`config.mk`:
```
export PLATFORM = ihp-sg13g2
export DESIGN_NAME = keypad_scan_ctrl
export DESIGN_NICKNAME = d
export VERILOG_FILES = /design/src/rtl/keypad_pkg.sv /design/src/rtl/keypad_sync.sv /design/src/rtl/keypad_scan_ctrl.sv
export SDC_FILE = /design/constraint.sdc
export NUM_CORES = 1
export LEC_CHECK = 0
export BUFFER_PORTS_ARGS = -buffer_cell sg13g2_buf_2
export CORE_MARGIN = 20
export CORE_UTILIZATION = 30
export DETAILED_ROUTE_END_ITERATION = 7
export PLACE_DENSITY = 0.48
export RECOVER_POWER = 100
export SLEW_MARGIN = 20
export SYNTH_ARGS = -nofsm -noshare
export SYNTH_HDL_FRONTEND = slang
export SYNTH_HIERARCHICAL = 1
export SYNTH_SLANG_ARGS = --single-unit
export TNS_END_PERCENT = 100
```
`constraint.sdc`:
```
create_clock -name clk -period 2 [get_ports clk]
set_input_delay 0.2 -clock clk [delete_from_list [all_inputs] [get_ports clk]]
set_output_delay 0.2 -clock clk [all_outputs]
set_load 0.02 [all_outputs]
```
`src/rtl/keypad_pkg.sv`:
```
// Shared types and helpers for the matrix-keypad scan controller.
package keypad_pkg;

  typedef enum logic [2:0] {
    StScan     = 3'd0,
    StDebounce = 3'd1,
    StPress    = 3'd2,
    StHold     = 3'd3,
    StRelease  = 3'd4
  } state_t;

  // Widest column bus the priority encoder accepts.
  localparam int unsigned MaxCols = 32;

  function automatic int unsigned calc_kcw(input int unsigned rows, input int unsigned cols);
    return $clog2(rows * cols);
  endfunction

  // Highest set bit wins; returns 0 for an all-zero vector.
  function automatic int unsigned prio_enc_msb(input logic [MaxCols-1:0] v);
    int unsigned idx;
    idx = 0;
    for (int unsigned i = 0; i < MaxCols; i++) begin
      if (v[i]) idx = i;
    end
    return idx;
  endfunction

endpackage

```
`src/rtl/keypad_sync.sv`:
```
// Parametrised-width two-flop synchroniser with asynchronous active-low reset.
module keypad_sync #(
  parameter int unsigned Width = 4
) (
  input  logic             clk,
  input  logic             rstn,
  input  logic [Width-1:0] d,
  output logic [Width-1:0] q
);

  logic [Width-1:0] meta_q;

  always_ff @(posedge clk or negedge rstn) begin
    if (!rstn) begin
      meta_q <= '0;
      q      <= '0;
    end else begin
      meta_q <= d;
      q      <= meta_q;
    end
  end

endmodule

```
`src/rtl/keypad_scan_ctrl.sv`:
```
// Matrix-keypad scanner with press/release debounce and single-key rollover.
// Define KEYPAD_AUTOREPEAT_EN to add typematic repeat while a key is held.
module keypad_scan_ctrl
  import keypad_pkg::*;
#(
  parameter int unsigned NUM_ROWS        = 4,
  parameter int unsigned NUM_COLS        = 4,
  parameter int unsigned SCAN_CYCLES     = 16,
  parameter int unsigned DEBOUNCE_CYCLES = 20000,
  parameter int unsigned REPEAT_DELAY    = 500000,
  parameter int unsigned REPEAT_PERIOD   = 100000,
  localparam int unsigned KCW            = calc_kcw(NUM_ROWS, NUM_COLS)
) (
  input  logic                clk,
  input  logic                rstn,
  input  logic [NUM_COLS-1:0] col_in,
  output logic [NUM_ROWS-1:0] row_drive,
  output logic                key_valid,
  output logic [KCW-1:0]      key_code,
  output logic                key_held,
  output logic [2:0]          state_dbg
);

  localparam int unsigned RW = $clog2(NUM_ROWS);
  localparam int unsigned CW = $clog2(NUM_COLS);
  localparam int unsigned SW = $clog2(SCAN_CYCLES);
  localparam int unsigned DW = $clog2(DEBOUNCE_CYCLES);

  localparam logic [RW-1:0] RowLast  = RW'(NUM_ROWS - 1);
  localparam logic [SW-1:0] ScanLast = SW'(SCAN_CYCLES - 1);
  localparam logic [DW-1:0] DebLast  = DW'(DEBOUNCE_CYCLES - 1);

`ifdef KEYPAD_AUTOREPEAT_EN
  localparam int unsigned RepMax = (REPEAT_DELAY > REPEAT_PERIOD) ? REPEAT_DELAY : REPEAT_PERIOD;
  localparam int unsigned PW     = $clog2(RepMax);
  localparam logic [PW-1:0] DelayLast  = PW'(REPEAT_DELAY - 1);
  localparam logic [PW-1:0] PeriodLast = PW'(REPEAT_PERIOD - 1);

  logic [PW-1:0] rep_q;
  logic          rep_first_q;
`endif

  logic [NUM_COLS-1:0] col;
  logic [CW-1:0]       col_top;
  logic                col_bit;

  state_t          state_q;
  logic [RW-1:0]   row_q;
  logic [SW-1:0]   dwell_q;
  logic [DW-1:0]   deb_q;
  logic [CW-1:0]   col_idx_q;
  logic            key_valid_q;
  logic [KCW-1:0]  key_code_q;
  logic            key_held_q;

  keypad_sync #(
    .Width(NUM_COLS)
  ) u_sync (
    .clk (clk),
    .rstn(rstn),
    .d   (col_in),
    .q   (col)
  );

  assign col_top = CW'(prio_enc_msb(MaxCols'(col)));
  assign col_bit = col[col_idx_q];

  function automatic logic [RW-1:0] next_row(input logic [RW-1:0] r);
    return (r == RowLast) ? '0 : r + 1'b1;
  endfunction

  always_ff @(posedge clk or negedge rstn) begin
    if (!rstn) begin
      state_q     <= StScan;
      row_q       <= '0;
      dwell_q     <= '0;
      deb_q       <= '0;
      col_idx_q   <= '0;
      key_valid_q <= 1'b0;
      key_code_q  <= '0;
      key_held_q  <= 1'b0;
`ifdef KEYPAD_AUTOREPEAT_EN
      rep_q       <= '0;
      rep_first_q <= 1'b1;
`endif
    end else begin
      key_valid_q <= 1'b0;
      case (state_q)
        StScan: begin
          if (dwell_q == ScanLast) begin
            dwell_q <= '0;
            if (col != '0) begin
              col_idx_q <= col_top;
              deb_q     <= '0;
              state_q   <= StDebounce;
            end else begin
              row_q <= next_row(row_q);
            end
          end else begin
            dwell_q <= dwell_q + 1'b1;
          end
        end
        StDebounce: begin
          if (!col_bit) begin
            state_q <= StScan;
            row_q   <= next_row(row_q);
          end else if (deb_q == DebLast) begin
            state_q     <= StPress;
            key_valid_q <= 1'b1;
            key_code_q  <= KCW'(row_q) * KCW'(NUM_COLS) + KCW'(col_idx_q);
          end else begin
            deb_q <= deb_q + 1'b1;
          end
        end
        StPress: begin
          state_q    <= StHold;
          key_held_q <= 1'b1;
`ifdef KEYPAD_AUTOREPEAT_EN
          rep_q       <= PW'(1);
          rep_first_q <= 1'b1;
`endif
        end
        StHold: begin
          if (!col_bit) begin
            deb_q   <= '0;
            state_q <= StRelease;
`ifdef KEYPAD_AUTOREPEAT_EN
            rep_q   <= '0;
`endif
          end
`ifdef KEYPAD_AUTOREPEAT_EN
          else if (rep_q == (rep_first_q ? DelayLast : PeriodLast)) begin
            // Same key_code is re-emitted on each repeat.
            key_valid_q <= 1'b1;
            rep_q       <= '0;
            rep_first_q <= 1'b0;
          end else begin
            rep_q <= rep_q + 1'b1;
          end
`endif
        end
        StRelease: begin
          if (col_bit) begin
            state_q <= StHold;
`ifdef KEYPAD_AUTOREPEAT_EN
            rep_q       <= PW'(1);
            rep_first_q <= 1'b1;
`endif
          end else if (deb_q == DebLast) begin
            key_held_q <= 1'b0;
            state_q    <= StScan;
            row_q      <= next_row(row_q);
          end else begin
            deb_q <= deb_q + 1'b1;
          end
        end
        default: begin
          state_q    <= StScan;
          row_q      <= '0;
          dwell_q    <= '0;
          deb_q      <= '0;
          key_held_q <= 1'b0;
`ifdef KEYPAD_AUTOREPEAT_EN
          rep_q       <= '0;
          rep_first_q <= 1'b1;
`endif
        end
      endcase
    end
  end

  always_comb begin
    row_drive        = '0;
    row_drive[row_q] = 1'b1;
  end

  assign key_valid = key_valid_q;
  assign key_code  = key_code_q;
  assign key_held  = key_held_q;
  assign state_dbg = state_q;

endmodule

```
`ihp-sg13g2_excerpts/config.mk`:
```
# From ihp-sg13g2/config.mk (excerpt)
# The design's config.mk overrides what is set with ?=.
export DONT_USE_CELLS += \
sg13g2_lgcp_1 \
sg13g2_sighold \
sg13g2_slgcp_1 \
sg13g2_dfrbp_2
export CORE_MARGIN ?= 17.5
export PLACE_DENSITY ?= 0.65
export MIN_ROUTING_LAYER    ?= Metal2
export MAX_ROUTING_LAYER    ?= Metal5
```
`ihp-sg13g2_excerpts/tech.lef`:
```
# From ihp-sg13g2/lef/sg13g2_tech.lef (excerpt)
LAYER Metal2
  TYPE ROUTING ;
  DIRECTION VERTICAL ;
  PITCH 0.48 ;
  WIDTH 0.20 ;
END Metal2
LAYER Metal3
  TYPE ROUTING ;
  DIRECTION HORIZONTAL ;
  PITCH 0.42 ;
  WIDTH 0.20 ;
END Metal3
LAYER Metal4
  TYPE ROUTING ;
  DIRECTION VERTICAL ;
  PITCH 0.48 ;
  WIDTH 0.20 ;
END Metal4
LAYER Metal5
  TYPE ROUTING ;
  DIRECTION HORIZONTAL ;
  PITCH 0.42 ;
  WIDTH 0.20 ;
END Metal5
# From ihp-sg13g2/lef/sg13g2_stdcell.lef (excerpt)
SITE CoreSite
  CLASS CORE ;
  SIZE 0.48 BY 3.78 ;
END CoreSite
```
`ihp-sg13g2_excerpts/setRC.tcl`:
```
# From ihp-sg13g2/setRC.tcl (excerpt)
# kohm/um and pF/um, for estimates until the routed wires are extracted.
set_layer_rc -layer Metal2 -resistance 2.53519E-03 -capacitance 1.69121E-04
set_layer_rc -layer Metal3 -resistance 1.54329E-03 -capacitance 1.82832E-04
set_layer_rc -layer Metal4 -resistance 6.31424E-04 -capacitance 1.66454E-04
set_layer_rc -layer Metal5 -resistance 6.84051E-04 -capacitance 8.57431E-05
set_wire_rc -signal -resistance 2.07259E-03 -capacitance 1.73072E-04
set_wire_rc -clock -resistance 2.48603E-03 -capacitance 1.44812E-04
```
`ihp-sg13g2_excerpts/cells.lib`:
```
/* Excerpt of the cell library that the flow read, with its values unchanged. Cells: for some kinds
   of gate, the type with the most total area after synthesis of the first run. It also covers part
   of the worst setup path after layout of the first run. Delay tables are given for some arcs of
   that path, cut to the rows and columns near its slews and loads. Where several tables fit an
   arc's edges, the slowest sets its delay; tables that set no delay on this path are left out.
   Everything else is left out. */
/* ihp-sg13g2/lib/sg13g2_stdcell_typ_1p20V_25C.lib */
library (sg13g2_stdcell_typ_1p20V_25C) {
  delay_model : table_lookup;
  capacitive_load_unit (1,pf);
  leakage_power_unit : "1pW";
  time_unit : "1ns";
  voltage_unit : "1V";
  nom_temperature : 25;
  nom_voltage : 1.2;
  operating_conditions (sg13g2_stdcell_typ_1p20V_25C) {
    process : 1;
    temperature : 25;
    voltage : 1.2;
  }
  lu_table_template (TIMING_DELAY_7x7ds1) {
    variable_1 : input_net_transition;
    variable_2 : total_output_net_capacitance;
  }
  cell (sg13g2_a21oi_1) {
    area : 9.072;
    cell_leakage_power : 114.477;
    pin (Y) {
      direction : "output";
      function : "!((A1*A2)+B1)";
    }
    pin (A1) {
      direction : "input";
      capacitance : 0.00301392;
      rise_capacitance : 0.00298592;
      fall_capacitance : 0.00304192;
    }
    pin (A2) {
      direction : "input";
      capacitance : 0.00304949;
      rise_capacitance : 0.00309582;
      fall_capacitance : 0.00300316;
    }
    pin (B1) {
      direction : "input";
      capacitance : 0.00287829;
      rise_capacitance : 0.0029488;
      fall_capacitance : 0.00280779;
    }
  }
  cell (sg13g2_a22oi_1) {
    area : 10.8486;
    pin (Y) {
      direction : "output";
      function : "!((A1*A2)+(B1*B2))";
      timing () {
        related_pin : "B1";
        timing_sense : negative_unate;
        timing_type : combinational;
        when : "(A1 * !A2)";
        cell_rise (TIMING_DELAY_7x7ds1) {
          index_1 ("0.174, 0.3294");
          index_2 ("0.0234, 0.039, 0.0648");
          values ( \
            "0.259634, 0.350844, 0.499918", \
            "0.321113, 0.41991, 0.572738" \
          );
        }
      }
    }
    pin (A1) {
      direction : "input";
      capacitance : 0.00310361;
      rise_capacitance : 0.00308057;
      fall_capacitance : 0.00312665;
    }
    pin (A2) {
      direction : "input";
      capacitance : 0.00309569;
      rise_capacitance : 0.00314706;
      fall_capacitance : 0.00304433;
    }
    pin (B1) {
      direction : "input";
      capacitance : 0.00303787;
      rise_capacitance : 0.00317505;
      fall_capacitance : 0.0029007;
    }
    pin (B2) {
      direction : "input";
      capacitance : 0.00301539;
      rise_capacitance : 0.00307879;
      fall_capacitance : 0.002952;
    }
  }
  cell (sg13g2_buf_1) {
    area : 7.2576;
    pin (X) {
      direction : "output";
      function : "A";
      timing () {
        related_pin : "A";
        timing_sense : positive_unate;
        timing_type : combinational;
        cell_fall (TIMING_DELAY_7x7ds1) {
          index_1 ("0.0186, 0.0966");
          index_2 ("0.001, 0.0234, 0.039, 0.0648");
          values ( \
            "0.0526983, 0.107891, 0.142774, 0.200168", \
            "0.0854813, 0.142136, 0.177085, 0.234525" \
          );
        }
      }
    }
    pin (A) {
      direction : "input";
      capacitance : 0.00226339;
      rise_capacitance : 0.00229273;
      fall_capacitance : 0.00223405;
    }
  }
  cell (sg13g2_dfrbpq_1) {
    area : 48.9888;
    cell_leakage_power : 510.516;
    pin (Q) {
      direction : "output";
      function : "IQ";
      timing () {
        related_pin : "CLK";
        timing_sense : non_unate;
        timing_type : rising_edge;
        cell_rise (TIMING_DELAY_7x7ds1) {
          index_1 ("0.0186, 0.0966, 0.174");
          index_2 ("0.001, 0.0234");
          values ( \
            "0.156312, 0.221556", \
            "0.193883, 0.259702", \
            "0.219552, 0.28525" \
          );
        }
      }
    }
    pin (CLK) {
      direction : "input";
      capacitance : 0.00276968;
      rise_capacitance : 0.00296935;
      fall_capacitance : 0.00253673;
    }
    pin (D) {
      direction : "input";
      capacitance : 0.00141962;
      rise_capacitance : 0.00140953;
      fall_capacitance : 0.00142972;
    }
    pin (RESET_B) {
      direction : "input";
      capacitance : 0.00508666;
      rise_capacitance : 0.00509659;
      fall_capacitance : 0.00507838;
    }
    ff (IQ,IQN) {
      clear : "RESET_B'";
      clocked_on : "CLK";
      next_state : "D";
    }
  }
  cell (sg13g2_mux2_1) {
    area : 18.144;
    cell_leakage_power : 246.339;
    pin (X) {
      direction : "output";
      function : "(!S*A0)+(S*A1)";
      timing () {
        related_pin : "S";
        timing_sense : negative_unate;
        timing_type : combinational;
        when : "(A0 * !A1)";
        cell_rise (TIMING_DELAY_7x7ds1) {
          index_1 ("0.0966, 0.174");
          index_2 ("0.001, 0.0234");
          values ( \
            "0.148863, 0.218209", \
            "0.169573, 0.238893" \
          );
        }
      }
    }
    pin (A0) {
      direction : "input";
      capacitance : 0.00278055;
      rise_capacitance : 0.00282301;
      fall_capacitance : 0.00273808;
    }
    pin (A1) {
      direction : "input";
      capacitance : 0.00288461;
      rise_capacitance : 0.0029269;
      fall_capacitance : 0.00284232;
    }
    pin (S) {
      direction : "input";
      capacitance : 0.00505031;
      rise_capacitance : 0.00509659;
      fall_capacitance : 0.00500403;
    }
  }
  cell (sg13g2_nand4_1) {
    area : 10.8864;
    pin (Y) {
      direction : "output";
      function : "!(A*B*C*D)";
      timing () {
        related_pin : "D";
        timing_sense : negative_unate;
        timing_type : combinational;
        cell_fall (TIMING_DELAY_7x7ds1) {
          index_1 ("0.0966, 0.174, 0.3294");
          index_2 ("0.001, 0.0234, 0.039");
          values ( \
            "0.108794, 0.289985, 0.412895", \
            "0.1265, 0.313436, 0.436884", \
            "0.15249, 0.354015, 0.480567" \
          );
        }
      }
    }
    pin (A) {
      direction : "input";
      capacitance : 0.00287103;
      rise_capacitance : 0.00290247;
      fall_capacitance : 0.00283958;
    }
    pin (B) {
      direction : "input";
      capacitance : 0.00301034;
      rise_capacitance : 0.00310698;
      fall_capacitance : 0.00291369;
    }
    pin (C) {
      direction : "input";
      capacitance : 0.00302907;
      rise_capacitance : 0.00313842;
      fall_capacitance : 0.00291972;
    }
    pin (D) {
      direction : "input";
      capacitance : 0.00299934;
      rise_capacitance : 0.00312127;
      fall_capacitance : 0.00287742;
    }
  }
  cell (sg13g2_nor2_1) {
    area : 7.2576;
    cell_leakage_power : 82.9235;
    pin (Y) {
      direction : "output";
      function : "!(A+B)";
    }
    pin (A) {
      direction : "input";
      capacitance : 0.00304068;
      rise_capacitance : 0.00301218;
      fall_capacitance : 0.00306918;
    }
    pin (B) {
      direction : "input";
      capacitance : 0.00291906;
      rise_capacitance : 0.00299277;
      fall_capacitance : 0.00284534;
    }
  }
  cell (sg13g2_o21ai_1) {
    area : 9.072;
    cell_leakage_power : 126.64;
    pin (Y) {
      direction : "output";
      function : "!((A1+A2)*B1)";
    }
    pin (A1) {
      direction : "input";
      capacitance : 0.00337155;
      rise_capacitance : 0.00346418;
      fall_capacitance : 0.00327892;
    }
    pin (A2) {
      direction : "input";
      capacitance : 0.0033406;
      rise_capacitance : 0.00352754;
      fall_capacitance : 0.00315366;
    }
    pin (B1) {
      direction : "input";
      capacitance : 0.00320963;
      rise_capacitance : 0.00329962;
      fall_capacitance : 0.00311964;
    }
  }
  cell (sg13g2_xnor2_1) {
    area : 14.5152;
    pin (Y) {
      direction : "output";
      function : "!(A^B)";
      timing () {
        related_pin : "B";
        timing_sense : non_unate;
        timing_type : combinational;
        cell_rise (TIMING_DELAY_7x7ds1) {
          index_1 ("0.0186, 0.0966");
          index_2 ("0.001, 0.0234, 0.039");
          values ( \
            "0.04714, 0.18021, 0.270233", \
            "0.0754391, 0.216223, 0.306536" \
          );
        }
      }
    }
    pin (A) {
      direction : "input";
      capacitance : 0.00562179;
      rise_capacitance : 0.00565498;
      fall_capacitance : 0.0055886;
    }
    pin (B) {
      direction : "input";
      capacitance : 0.00508831;
      rise_capacitance : 0.00510961;
      fall_capacitance : 0.00506701;
    }
  }
}
```
; ---- Cells and area after synthesis of the first run, for the excerpt's cell types
[synth_cell_usage]
columns = cell, n, area_um2
row1 = dfrbpq_1, 40, 1959.6
row2 = o21ai_1, 18, 163.3
row3 = a21oi_1, 17, 154.2
row4 = mux2_1, 8, 145.2
row5 = nor2_1, 20, 145.2
row6 = xnor2_1, 8, 116.1
row7 = nand4_1, 8, 87.1
row8 = buf_1, 4, 29.0
row9 = a22oi_1, 1, 10.8
row10 = types not in the excerpt (23), 91, 968.9
row11 = total, 215, 3779.4

; ---- Slew, load and delay along the final worst setup path of the first run
; Extracted parasitics: loads include the wires, and delays are computed at the effective capacitance, not at the whole load.
[layout_launch]
path_kind = reg2reg
launch_clk_at_ns = 0.2250
[layout_arcs]
columns = cell, arc, edge_in_out, input_wire_delay_ns, input_slew_ns, fanout, output_load_pF, arc_delay_ns
row1 = dfrbpq_1, CLK -> Q, rise -> rise, 0.0000, 0.0396, 3, 0.0201, 0.2219
row2 = mux4_1, S0 -> X, rise -> fall, 0.0003, 0.0888, 4, 0.0158, 0.2838
row3 = buf_1, A -> X, fall -> fall, 0.0002, 0.0786, 6, 0.0253, 0.1382
row4 = xnor2_1, B -> Y, fall -> rise, 0.0005, 0.0847, 1, 0.0042, 0.0908
row5 = o21ai_1, B1 -> Y, rise -> fall, 0.0000, 0.0776, 7, 0.0300, 0.1824
row6 = a22oi_1, B1 -> Y, fall -> rise, 0.0003, 0.1866, 6, 0.0325, 0.3176
row7 = nand4_1, D -> Y, rise -> fall, 0.0007, 0.3059, 1, 0.0060, 0.1931
row8 = mux2_1, S -> X, fall -> rise, 0.0000, 0.1170, 1, 0.0019, 0.1571
[layout_capture]
arrival_ns = 1.8120
required_ns = 2.1120
setup_slack_ns = 0.3000

==> flow_metrics.tcl, run 1 <==
set metrics [dict create \
    cts_sinks 40 \
    drv_fanout 0 \
    grt_pass1_wl_um 10100 \
    finalHoldViolCount 0 \
    fin_worst_skew_ns 0.00586 \
    finalSetupViolations 0 \
    post_drt_wl_per_cell_um 24.4 \
    path_delay_family "compound AO/OA/AOI/OAI gates" \
    postCtsResizedCells 0 \
    relSlewSlack_pct 75.6 \
    htree_levels 3 \
    die_area_um2 23200 \
    viasPerCell 6.29 \
    synthXorXnorAreaFrac_pct 3.07 \
    crit_path_top_delay_cell "a22oi_1" \
    routed_wl_um 6070 \
    syn_inst 215 \
    crit_chain "mux4_1 -> buf_1 -> xnor2_1 -> o21ai_1 -> a22oi_1 -> nand4_1 -> mux2_1" \
    tightest_slew_ns 0.613 \
    synth-simple-area-share_pct 21.7 \
    leakage_nw 498 \
    cap_violations 0 \
    numCtsBuffers 9 \
    synth_fp_nets 221 \
    antenna_cells 0 \
    placementRows 28 \
    grtUsageTotal_pct 3.85 \
    synth_common_cells "40 x dfrbpq_1, 20 x nor2_1, 18 x o21ai_1" \
    dpl.hpwl_um 4610 \
    hold_buffers 0 \
    cts_tree "done" \
    rsz0062_at_grt "false" \
    dp.cells 240 \
    ys_warn_count 4 \
    max_stage_delay_ns 0.32 \
    start_util_pct 31.9 \
    taps 0 \
    gp_congestion 0.517 \
    yosys-mux-area-fraction_pct 5.38 \
    clkLatencyLatePin_ns 0.23 \
    path_buf_inv 1 \
    grt_max_degree 9 \
    fin_setup_tns_ns 0 \
    grt_pass1_vias 1700 \
    seq_area_frac_synth_pct 51.8 \
    ir_drop_mv 3.19 \
    fmax_ghz 0.588 \
    area_delta_synth_final_pct 6.43 \
    drive_above_1_share_pct 8.03 \
    status "finished clean" \
    fillers 802 \
    synth-compound-area-share_pct 12.6 \
    start_kind "flop" \
    nets 257 \
    gr-total-overflow 0 \
    post-route-period-util_pct 85.0 \
    root_buffer "buf_4" \
    cp_data_arrival_time_ns 1.81 \
    clockBufferDepth 2 \
    period_minus_slack_ns 1.70 \
    whs_ns 0.0591 \
    vias 1567 \
    p_per_area_nw_per_um2 549 \
    synthDistinctLibCells 32 \
    syn_area_um2 3780 \
    crit_required_ns 2.11 \
    dr.pass1.iters 4 \
    die_y_um 152 \
    placement.io_buffers 18 \
    final_cells 249 \
    core_area_um2 11800 \
    worstHoldPathType "in2reg" \
    die_w_um 152 \
    yosysMostFrequentCell "dfrbpq_1" \
    synth_top_area_share_pct 51.8 \
    postCtsSetupRepairBufs 0 \
    synth_comb_area_leader "simple AND/OR/NAND/NOR gates" \
    synthTopCellsByArea "dfrbpq_1 52%, o21ai_1 4.3%, a21oi_1 4.1%, mux2_1 3.8%, nor2_1 3.8%" \
    path_class "reg2reg" \
    ant_nets 0 \
    report.final.slew_viol_count 0 \
    cts.clk_slew.worst_paths_ns 0.04 \
    ios 19 \
    endpoint_kind "flop" \
    antenna_found_initial 0 \
    ff2ff_setup_slack_ns 0.30 \
    crit_fanout 7 \
    drc 0 \
    synth_ff_type "dfrbpq_1" \
    synth_top_area_cell "dfrbpq_1" \
    ys_seq_elements 40 \
    syn_avg_cell_area_um2 17.6 \
    drt_iter0_markers 64 \
]
path summary, 6_finish.rpt:
path | start | to | depth (start not counted)
setup / recovery | col_idx_q[0] | deb_q[3] | 7
hold / removal | col_in[0] | u_sync/meta_q[0] | 1
setup reg to reg | col_idx_q[0] | deb_q[3] | 7
hold reg to reg | u_sync/meta_q[3] | u_sync/q[3] | 0
max in group asynchronous | rstn | dwell_q[3] | 3
min in group asynchronous | rstn | deb_q[11] | 1
per-layer routing:
layer,wire length [um],vias up,GRT usage [%]
Metal2,3260,707,9.40
Metal5,0,-,0
Metal3,2800,3,6.34
Metal1,-,857,-
Metal4,14,0,0
cells by family after synthesis:
logic type | Yosys count
simple gates | 88
compound gates | 47
flops | 40
buf+inv | 22
mux | 10
xor+xnor | 8
sequential cells by signal, indices dropped and copies added (netlist names), 2 cells and up:
signal and cells:
u_sync/q 4, u_sync/meta_q 4, row_q 2, state_dbg 3
dwell_q 4, deb_q 15, key_code 4, col_idx_q 2
final cells by class:
type	instances	area, um2	area share [%]
timing repair buffer	35	261	6.50
multi-input combinational	153	1600	39.9
sequential	40	1960	48.7
clock buffer	9	131	3.25
inverter	12	67.1	1.67
where the power goes:
group | switching (mW) | internal (mW)
registers | 0.0906 | 1.25
logic | 0.318 | 0.204
clock network | 0.177 | 0.165
total | 0.585 | 1.62
metrics by stage:
step	utilization [%]	cell area, um2	setup WS [ns]	power (mW)
floorplan	-	3780	0.607	1.78
finish	34.0	4020	0.300	2.21
detailed placement	33.2	3930	0.334	1.90
global placement	33.2	3930	0.387	1.89
CTS	34.3	4060	0.308	2.25
global route	34.0	4020	0.162	2.34
worst reg2reg max path: cells and delay by family, from the launching register on:
family	cells	stage delay (ns)
buffers and inverters	1	0.14
DFF	1	0.22
and+or+nand+nor	1	0.19
muxes	2	0.44
AOI/OAI and AO/OA	2	0.50
xor gates and xnor gates	1	0.09
placed cells by master, fill, tap and decap left out, types with 9 or more instances in the layout:
| master | instances |
|---|---|
| dfrbpq_1 | 40 |
| buf_1 | 31 |
| nor2_1 | 20 |
| o21ai_1 | 18 |
| a21oi_1 | 17 |
| nor2b_1 | 13 |
| inv_1 | 11 |
| nand2_1 | 10 |
| nand3_1 | 10 |
| buf_4 | 9 |
Power figures use the tool's default switching activity.
==> run 2: changes to the inputs <==
Settings changed: PLACE_DENSITY 0.48 to 0.5.
Clock period 2 ns to 1.45 ns, I/O delays scaled along.
==> run 2 against run 1 <==
Final area rose by 6.9%. Non-clock buffer count rose by 30. Fmax rose by 18%. Utilization rose by 2.4 points. Combinational power rose by 67%. Clock skew barely moved. Highest routed layer unchanged. Clock-buffer cell count did not move. Global-route usage barely moved. Wire length rose by 0.44%. First-iteration DRC count rose by 17%.
==> flow_metrics.tcl, run 2 (synthesized netlist as in run 1, its figures left out) <==
set metrics [dict create \
    area_delta_synth_final_pct 13.8 \
    power_frac_clock_pct 14.6 \
    hold_path_depth 0 \
    antenna_cells 0 \
    finalSetupViolations 0 \
    gp_congestion 0.518 \
    status "finished clean" \
    placementRows 28 \
    drv_fanout 0 \
    fin_setup_tns_ns 0 \
    viasPerCell 6.06 \
    ios 19 \
    pwr-share-seq_pct 57.9 \
    p_int_mw 2.34 \
    placement.io_buffers 18 \
    cap_violations 0 \
    ant_nets 0 \
    period_minus_slack_ns 1.44 \
    start_util_pct 31.9 \
    numCtsBuffers 9 \
    setup_ws_ns 0.0135 \
    taps 0 \
    finalHoldViolCount 0 \
    post_drt_wl_per_cell_um 21.8 \
    clockBufferDepth 2 \
    crit_fanout 8 \
    cts_tree "done" \
    ff2ff_path_depth 9 \
    rsz0062_at_grt "true" \
    p_per_area_nw_per_um2 736 \
    grt_max_degree 9 \
    die_y_um 152 \
    grt_pass1_vias 1711 \
    antenna_found_initial 0 \
    root_buffer "buf_4" \
    dpl.hpwl_um 4650 \
    drt_iter0_markers 75 \
    dr.pass1.iters 4 \
    report.final.slew_viol_count 0 \
    cp_data_arrival_time_ns 1.55 \
    largest_register_ffs 15 \
    grt_pass1_wl_um 10100 \
    swShare_pct 26.2 \
    grtUsageTotal_pct 3.82 \
    htree_levels 3 \
    endpoint_kind "flop" \
    power_switching_mw 0.830 \
    nets 287 \
    post-route-period-util_pct 99.1 \
    final_common_cell "buf_1" \
    final_cell_mix "52 x buf_1, 39 x dfrbpq_1, 20 x nor2_1" \
    gr-total-overflow 0 \
    start_kind "flop" \
    path_class "reg2reg" \
    relSlewSlack_pct 90.9 \
    tightest_slew_ns 0.227 \
    leakage_nw 486 \
    crit_required_ns 1.56 \
    drc 0 \
    core_area_um2 11800 \
    cts_sinks 40 \
    routed_wl_um 6100 \
    die_w_um 152 \
    fin_worst_skew_ns 0.00602 \
    ir_drop_mv 8.62 \
    cts.clk_slew.worst_paths_ns 0.04 \
    clkLatencyLatePin_ns 0.23 \
    drive_above_1_share_pct 10.0 \
    fmax_ghz 0.696 \
    die_area_um2 23200 \
    worstHoldPathType "reg2reg" \
    top_register "deb_q" \
    dp_slack_ns 0.0162 \
    combPwrFrac_pct 27.5 \
    vias 1692 \
]
## run 2: routing by layer
metal | routed length (um) | up-vias | part of all wire, % | track usage (%)
Metal4 | 171 | 0 | 2.8 | 0
Metal3 | 2680 | 30 | 44 | 6.55
Metal1 | - | 915 | - | -
Metal2 | 3250 | 747 | 53 | 9.01
Metal5 | 0 | - | 0 | 0
## run 2: per-stage QoR
step / hold slack, ns / instances / total power, mW / utilization (%) / area [um2]
after CTS: 0.127 / 271 / 3.16 / 36.1 / 4270
final: 0.195 / 279 / 3.17 / 36.3 / 4300
after floorplan: 0.177 / 215 / 2.45 / - / 3780
after global routing: 0.198 / 279 / 3.35 / 36.3 / 4300
after global placement: 0.185 / 258 / 2.68 / 34.4 / 4080
after detailed placement: 0.185 / 258 / 2.68 / 34.4 / 4080
## run 2: worst max-delay path, cell delays in order, from the launching register on
cell      delay [ns]
dfrbpq_2        0.20
mux4_1          0.28
buf_1           0.10
xnor2_1         0.09
o21ai_1         0.10
a221oi_1        0.16
buf_2           0.15
buf_1           0.08
a21o_1          0.11
a21oi_2         0.05
## run 2: repair_timing
item	4_1_cts	5_1_grt
hold buffers	4	0
setup buffers	0	8
hold endpoints to repair	4	0
resized for setup	0	7
setup endpoints to repair	0	11
## run 2: final timing paths
path	from	slack, ns	endpoint
worst min-delay path	u_sync/meta_q[3]	0.19	u_sync/q[3]
max in group asynchronous	rstn	0.76	u_sync/q[0]
min in group asynchronous	rstn	0.20	deb_q[10]
worst max register to register	col_idx_q[0]	0.01	deb_q[12]
worst min register to register	u_sync/meta_q[3]	0.19	u_sync/q[3]
worst max-delay path	col_idx_q[0]	0.01	deb_q[12]
## run 2: area by class of cell
type	count	area (um2)
fillers	769	7540
flip-flops and latches	40	1960
multi-input cells	153	1610
repair buffers	65	535
clock buffers	9	131
inverters	12	67.1
## run 2: power groups by stage
| stage | combinational [mW] | clock (mW) | sequential [mW] |
|---|---|---|---|
| 4_1_cts | 0.844 | 0.484 | 1.84 |
| 3_3_place_gp | 0.826 | 0 | 1.85 |
| 6_report | 0.870 | 0.463 | 1.83 |
| 3_5_place_dp | 0.828 | 0 | 1.86 |
| 2_1_floorplan | 0.606 | 0 | 1.84 |
| 5_1_grt | 0.969 | 0.527 | 1.86 |
